**src/rtl/mult_pkg.sv**
```systemverilog
// Shared definitions for the sequential multiplier.
//   mult_state_t : controller states (IDLE -> CALC -> DONE -> IDLE)
//   clog2        : ceiling log2 with a floor of 1, used to size the bit counter
package mult_pkg;

  typedef enum logic [1:0] {IDLE, CALC, DONE} mult_state_t;

  function automatic int clog2(input int n);
    int r;
    r = 1;
    for (int i = 1; i < 32; i++) begin
      if ((1 << i) < n) r = i + 1;
    end
    return r;
  endfunction

endpackage

```
**src/rtl/seq_multiplier_adder.sv**
```systemverilog
// Ripple-carry adder used by the multiplier's partial-product step.
//   half_adder : a, b -> sum, cout
//   full_adder : a, b, cin -> sum, cout (two half adders plus carry OR)
//   adder_nbit : N-bit ripple adder; a, b, cin -> sum[N-1:0], cout
module half_adder (
  input  logic a,
  input  logic b,
  output logic sum,
  output logic cout
);
  assign sum  = a ^ b;
  assign cout = a & b;
endmodule

module full_adder (
  input  logic a,
  input  logic b,
  input  logic cin,
  output logic sum,
  output logic cout
);
  logic s0, c0, c1;

  half_adder u_ha0 (.a(a),  .b(b),   .sum(s0),  .cout(c0));
  half_adder u_ha1 (.a(s0), .b(cin), .sum(sum), .cout(c1));

  assign cout = c0 | c1;
endmodule

module adder_nbit #(
  parameter int N = 4
) (
  input  logic [N-1:0] a,
  input  logic [N-1:0] b,
  input  logic         cin,
  output logic [N-1:0] sum,
  output logic         cout
);
  logic [N:0] carry;

  assign carry[0] = cin;

  for (genvar i = 0; i < N; i++) begin : g_bit
    full_adder u_fa (
      .a   (a[i]),
      .b   (b[i]),
      .cin (carry[i]),
      .sum (sum[i]),
      .cout(carry[i+1])
    );
  end

  assign cout = carry[N];
endmodule

```
**src/rtl/seq_multiplier.sv**
```systemverilog
// Sequential shift-and-add multiplier, one partial product per clock.
// Ports:
//   clk, rst   : clock and synchronous active-high reset
//   start      : request, accepted only in IDLE
//   is_signed  : 1 = two's-complement operands, 0 = unsigned (sampled with start)
//   a, b       : WIDTH-bit multiplicand / multiplier (sampled with start)
//   p          : 2*WIDTH-bit product, held until the next result is written
//   busy       : high while the WIDTH calculation cycles run
//   done       : one-cycle pulse when p becomes valid
module seq_multiplier
  import mult_pkg::*;
#(
  parameter int WIDTH = 4
) (
  input  logic               clk,
  input  logic               rst,
  input  logic               start,
  input  logic               is_signed,
  input  logic [WIDTH-1:0]   a,
  input  logic [WIDTH-1:0]   b,
  output logic [2*WIDTH-1:0] p,
  output logic               busy,
  output logic               done
);

  localparam int CW = clog2(WIDTH);
  localparam logic [CW-1:0] LAST = CW'(WIDTH - 1);

  // Magnitude of a two's-complement operand; -2^(WIDTH-1) maps to 2^(WIDTH-1),
  // which is representable as an unsigned WIDTH-bit value.
  function automatic logic [WIDTH-1:0] magnitude(input logic [WIDTH-1:0] x);
    return x[WIDTH-1] ? (~x + WIDTH'(1)) : x;
  endfunction

  function automatic logic [2*WIDTH-1:0] negate(input logic [2*WIDTH-1:0] x);
    return ~x + (2*WIDTH)'(1);
  endfunction

  mult_state_t        state;
  logic [WIDTH-1:0]   mcand;
  // Upper half accumulates partial products; lower half starts as the
  // multiplier and is consumed from its LSB as product bits shift in.
  logic [2*WIDTH-1:0] acc;
  logic [CW-1:0]      cnt;
  logic               neg;

  logic [WIDTH-1:0]   addend;
  logic [WIDTH-1:0]   sum;
  logic               carry;
  logic [2*WIDTH-1:0] acc_next;

  assign addend = acc[0] ? mcand : '0;

  adder_nbit #(.N(WIDTH)) u_add (
    .a   (acc[2*WIDTH-1:WIDTH]),
    .b   (addend),
    .cin (1'b0),
    .sum (sum),
    .cout(carry)
  );

  // The carry re-enters at the top as {carry, sum, multiplier} shifts right.
  assign acc_next = {carry, sum, acc[WIDTH-1:1]};

  always_ff @(posedge clk) begin
    if (rst) begin
      state <= IDLE;
      mcand <= '0;
      acc   <= '0;
      cnt   <= '0;
      neg   <= 1'b0;
      p     <= '0;
      busy  <= 1'b0;
      done  <= 1'b0;
    end else begin
      case (state)
        IDLE: begin
          done <= 1'b0;
          if (start) begin
            if (is_signed) begin
              mcand <= magnitude(a);
              acc   <= {{WIDTH{1'b0}}, magnitude(b)};
              neg   <= a[WIDTH-1] ^ b[WIDTH-1];
            end else begin
              mcand <= a;
              acc   <= {{WIDTH{1'b0}}, b};
              neg   <= 1'b0;
            end
            cnt   <= '0;
            busy  <= 1'b1;
            state <= CALC;
          end
        end

        CALC: begin
          acc <= acc_next;
          cnt <= cnt + CW'(1);
          if (cnt == LAST) begin
            p     <= neg ? negate(acc_next) : acc_next;
            busy  <= 1'b0;
            done  <= 1'b1;
            state <= DONE;
          end
        end

        DONE: begin
          done  <= 1'b0;
          state <= IDLE;
        end

        default: begin
          busy  <= 1'b0;
          done  <= 1'b0;
          state <= IDLE;
        end
      endcase
    end
  end

endmodule

```
**config.mk**
```make
export PLATFORM = asap7
export DESIGN_NAME = seq_multiplier
export DESIGN_NICKNAME = d
export VERILOG_FILES = /design/src/rtl/mult_pkg.sv /design/src/rtl/seq_multiplier_adder.sv /design/src/rtl/seq_multiplier.sv
export SDC_FILE = /design/constraint.sdc
export NUM_CORES = 1
export LEC_CHECK = 0
export BUFFER_PORTS_ARGS = -buffer_cell BUFx2_ASAP7_75t_R
export CAP_MARGIN = 20
export CORE_ASPECT_RATIO = 1.1
export CORE_MARGIN = 1.2
export CORE_UTILIZATION = 51
export CORNER = TC
export CTS_CLUSTER_SIZE = 16
export DETAILED_ROUTE_END_ITERATION = 7
export GPL_TIMING_DRIVEN = 0
export MAX_ROUTING_LAYER = M5
export PLACE_DENSITY = 0.75
export SLEW_MARGIN = 40
export SYNTH_ARGS = -nofsm -noshare
export SYNTH_HDL_FRONTEND = slang
export SYNTH_SLANG_ARGS = --single-unit
```
**constraint.sdc**
```tcl
# times in ps, capacitances in fF
create_clock -name clk -period 450 [get_ports clk]
set_input_delay 0 -clock clk [delete_from_list [all_inputs] [get_ports clk]]
set_output_delay 0 -clock clk [all_outputs]
set_load 1 [all_outputs]
```
Word level (Yosys, flattened, before mapping):

Index checks and enable logic that the tools add are counted.
W data, S select, Z words.

* latch bits: 0
* memories kept: 0
* memory bits (writable): 0
* bits in registers: 57
* input port bits: 12
* logic and storage cells: 65
* ROM bits: 0

* equal/unequal tests: 5
* shift operators: 0
* div/mod/pow operators: 0
* reduce and logical (&&, ||, !) cells: 8
* $add $sub $neg: 4
* muxes and demuxes: 17
* multipliers: 0
* $lt $le $gt $ge: 0
* bitwise operators: 23

Operators by type and width (number)
* $pmux W32 S2: 1
* $add A32 B1 Y32 const B: 1
* $eq A32 B2 Y1 const B: 1
* $mux W32: 1
* $mux W4: 5
* $mux W8: 2
* $pmux W8 S2: 1
* $add A4 B1 Y4 const B: 2
* $add A8 B1 Y8 const B: 1
* $not A4 Y4: 2
* $not A8 Y8: 1
* $reduce_and A2 Y1: 4
* $xor A1 B1 Y1: 8
* $and A1 B1 Y1: 7
* $mux W2: 2
* $ne A2 B2 Y1 const B: 2
* $pmux W2 S2: 1
* $mux W1: 3
* $or A1 B1 Y1: 3
* $pmux W1 S3: 1
* $reduce_and A3 Y1: 1
* $eq A2 B1 Y1 const B: 1
* $eq A2 B2 Y1 const B: 1
* $logic_not A2 Y1: 1
* 3 further kinds: 4

Depth between registers and ports, before layout:

* word-level depth: 11
* depth in mapped cells: 10
* depth with buffers taken out: 10

By module:

Synthesis repeated with hierarchy kept, for this count alone.

* cell total of the unflattened synthesis: 387
* area, all modules: 49.455 µm²

Modules (own cells, without submodules)
* seq_multiplier: sequential area each 16.621 µm², cells each 367, instances 1, area an instance 46.656 µm²
* half_adder: sequential area each 0.000 µm², cells each 2, instances 8, area an instance 0.262 µm²
* full_adder: sequential area each 0.000 µm², cells each 1, instances 4, area an instance 0.175 µm²

Least setup slack after synthesis:

No wires, ideal clock.

* path kind: flip-flop to flip-flop
* start point: register acc[0]
* end point: register p[7]
* path slack: 69.5 ps
* data arrival time: 360.1 ps
* cell stages (with the launch flop): 11
* library setup time: 20.4 ps
* required time: 429.6 ps
* cell sequence: DFFHQNx1 > NOR3x1 > INVx1 > FAx1 > INVx1 > FAx1 > NOR2x1 > OA211x2 > AO21x1 > XOR2x2 > AO32x1

* cells in the longest elaborated chain, start to end: 11
* elaborated cells on any way between the ends: 21
* classes of those cells: add/sub: 1; mux: 2; bitwise: 18

RTL lines
* start, declared: line seq_multiplier.sv:43 `logic [2*WIDTH-1:0] acc;`
* start signal, assigned: line seq_multiplier.sv:82 `acc <= {{WIDTH{1'b0}}, magnitude(b)};`
* start signal, assigned: line seq_multiplier.sv:86 `acc <= {{WIDTH{1'b0}}, b};`
* start signal, assigned: line seq_multiplier.sv:96 `acc <= acc_next;`
* $mux W4 *: line seq_multiplier.sv:52 `assign addend = acc[0] ? mcand : '0;`
* $xor A1 B1 Y1 or $and A1 B1 Y1 (tied branches): line seq_multiplier_adder.sv:11, seq_multiplier_adder.sv:12
* $and A1 B1 Y1: line seq_multiplier_adder.sv:12 `assign cout = a & b;`
* $or A1 B1 Y1: line seq_multiplier_adder.sv:27 `assign cout = c0 | c1;`
* $and A1 B1 Y1: line seq_multiplier_adder.sv:12
* $or A1 B1 Y1: line seq_multiplier_adder.sv:27
* $and A1 B1 Y1: line seq_multiplier_adder.sv:12
* $or A1 B1 Y1: line seq_multiplier_adder.sv:27
* $not A8 Y8: line seq_multiplier.sv:36 `return ~x + (2*WIDTH)'(1);`
* $add A8 B1 Y8: line seq_multiplier.sv:36
* $mux W8 *: line seq_multiplier.sv:99 `p <= neg ? negate(acc_next) : acc_next;`
* end signal, assigned: line seq_multiplier.sv:99
* end, declared: line seq_multiplier.sv:21 `output logic [2*WIDTH-1:0] p,`

Mark *: on every way between the ends. The rest lies on a longest branch, timed or not.
A chain may end at the register's enable or synchronous reset.

Worst setup path after layout:

Same ends and word-level chain as after synthesis.

==> impl_metrics.env <==
export IMPL_grt_use_m4_pct=1.89
export IMPL_post_route_period_util_pct=91.0
export IMPL_rows=36
export IMPL_synth_flop_cell="DFFHQNx1"
export IMPL_first_pass_iters=5
export IMPL_fin_tns_setup_ps=0
export IMPL_hp_class="in -> reg"
export IMPL_cp_max_fo=6
export IMPL_fp_dieW_um=11.5
export IMPL_routedWlPerCell_um=1.90
export IMPL_cp_startpoint="acc[0]$_SDFFE_PP0P_"
export IMPL_root_buffer="BUFx2"
export IMPL_cts_buffer_depth=2
export IMPL_via_count=3561
export IMPL_ys_warnings_count=1
export IMPL_critical_path_class="reg -> reg"
export IMPL_clkTransAtPathRegs_ps=28
export IMPL_ys_seq_elements=57
export IMPL_r2r_start="acc[0]$_SDFFE_PP0P_"
export IMPL_drt_antenna_violating_nets=0
export IMPL_syn_area_per_cell_um2=0.126
export IMPL_grtUsagem2_pct=18.7
export IMPL_ioPinCount=22
export IMPL_max_cap_viol_count=0
export IMPL_rsz0062_at_grt="false"
export IMPL_ys_top_cells_by_area="DFFHQNx1, OA211x2, OR3x1"
export IMPL_grt_max_degree=11
export IMPL_power_leakage_nw=47.8
export IMPL_postCtsSetupRepairBufs=0
export IMPL_drt_drc_violations_left=0
export IMPL_drt_first_iter_violations=133
export IMPL_wirelength_um=933
export IMPL_synth_top_area_cell="DFFHQNx1"
export IMPL_finalNetCount=430
export IMPL_syn_inst=373
export IMPL_cts_sinks=57
export IMPL_drv_slew=0
export IMPL_core_area_um2=88.2
export IMPL_slew_headroom_pct=68.6
export IMPL_synthesis_nets=388
export IMPL_gr_total_overflow=0
export IMPL_fmax_mhz=2440
export IMPL_grt_pass1_vias=3144
export IMPL_setup_viol_count_final=0
export IMPL_area_growth_pct=12.3
export IMPL_numPortBuffers=20
export IMPL_netlist_area_um2=46.9
export IMPL_htree_levels=3
export IMPL_grt_busiest_layer="M2"
export IMPL_clk_latency_ps=63
export IMPL_outcome="completed"
export IMPL_peakVddDrop_v=0.00167
export IMPL_dpl_hpwl_um=665
export IMPL_crit_path_start_kind="flop"
export IMPL_start_util_pct=53.2
export IMPL_finalHoldViolCount=0
export IMPL_post_cts_resized=0
export IMPL_tightestPinTransition_ps=101
export IMPL_dieArea_um2=144
export IMPL_cts_buffers_inserted=9
export IMPL_routed_via_density=7.24
export IMPL_globalplace_congestion=0.640
export IMPL_min_period_ps=410
export IMPL_netlist_area_leader_share_pct=35.4
export IMPL_grt_first_pass_wirelength_um=1520
export IMPL_worstPathRequired_ps=500
export IMPL_die_h_um=12.5
export IMPL_synth_cell_type_count=29
export IMPL_power_density_nw_per_um2=5570
export IMPL_antenna_cells=0
export IMPL_grtUsageTotal_pct=10.6
export IMPL_drive_above_1_share_pct=35.5
export IMPL_ys_seq_area_share_pct=35.4
export IMPL_use_m3_pct=16.5
export IMPL_fin_skew_ps=5.94
export IMPL_crit_path_end_kind="flop"
export IMPL_postCtsHoldBufs=10
export IMPL_hp_start="rst"
export IMPL_cts_tree="built"
export IMPL_synthArstFlopShare_pct=0
export IMPL_holdWs_ps=0.941
export IMPL_critical_path_arrival_ps=459
metal layers:
| layer | vias to the layer above | wire (µm) |
|---|---|---|
| M1 | 1393 | - |
| M2 | 1939 | 369 |
| M3 | 200 | 461 |
| M4 | 29 | 76 |
| M5 | 0 | 25 |
| M6 | 0 | 0 |
| M7 | - | 0 |
cell type report:
cell class,instances,area (µm²)
fill,479,35.5
multi-input combinational,256,27.0
sequential,57,16.6
timing repair buffer,31,2.26
tap,72,2.10
inverter,42,1.84
buffer,18,1.41
clock buffer,15,1.36
clock inverter,1,0.0729
flip-flops by register name, indices dropped and copies added (netlist names):
| name | count |
|---|---|
| cnt | 32 |
| acc | 8 |
| p | 8 |
| mcand | 4 |
| state | 2 |
| busy | 1 |
| done | 1 |
| neg | 1 |
placed cells by master, fill, tap and decap left out, types with 8 or more instances in the layout:
| cell type | n |
|---|---|
| OR2x2 | 11 |
| DFFHQNx1 | 57 |
| AO21x1 | 17 |
| OR3x1 | 27 |
| AND4x1 | 9 |
| AND2x2 | 13 |
| BUFx2 | 57 |
| AOI21x1 | 8 |
| XNOR2x2 | 8 |
| AND3x1 | 12 |
| OR4x1 | 16 |
| INVx1 | 42 |
| OA211x2 | 26 |
| NAND2x1 | 21 |
| NOR2x1 | 25 |
| OA21x2 | 20 |
synthesized netlist by cell type, drive strengths merged, types with 12 or more instances:
library cell  count
DFFHQN           57
NAND2            21
AND3             12
INV              42
AO21             18
BUF              18
OA211            26
AND2             13
OR4              16
OA21             20
OR3              27
NOR2             25
per-stage QoR:
step	util [%]	setup WS (ps)	total power [mW]	area [µm²]	std cells
2_1_floorplan	-	69.5	0.190	46.9	373
3_3_place_gp	57.2	41.2	0.197	50.5	465
3_5_place_dp	57.2	40.2	0.197	50.5	465
4_1_cts	59.7	40.2	0.293	52.6	491
5_1_grt	59.8	20.9	0.301	52.7	492
6_report	59.8	40.4	0.294	52.7	492
worst paths after layout:
kind | to | slack, ps | cells after the start
setup / recovery | p[7]$_SDFFE_PP0P_ | 40 | 10
hold / removal | done$_SDFFE_PP0P_ | 0.9 | 4
setup reg to reg | p[7]$_SDFFE_PP0P_ | 40 | 10
hold reg to reg | done$_SDFFE_PP0P_ | 55 | 1
worst max-delay path, stage by stage, from the launching register on:
cell	delay [ps]
DFFHQNx1	77
NOR3x1	32
INVx1	20
FAx1	19
INVx1	17
FAx1	80
NOR2x1	24
OA211x2	45
AO21x1	24
XOR2x2	33
AO32x1	24
cell families (layout without fill, tap and decap cells):
logic type / after synthesis / after routing / synth area share, %
flip-flops: 57 / 57 / 35.4
adder cells (fa/ha/maj): 3 / 3 / 1.31
buffers and inverters: 60 / 107 / 6.93
AND/OR/NAND/NOR: 150 / 150 / 30.6
AO/OA/AOI/OAI: 90 / 90 / 21.3
XOR/XNOR: 13 / 13 / 4.45
power breakdown:
part	internal (mW)	leakage [nW]	total (mW)	switching [mW]
Combinational	0.0174	33.7	0.0369	0.0196
Clock	0.0464	1.54	0.102	0.0553
Sequential	0.152	12.6	0.155	0.00297
(Power assumes the default switching activity.)
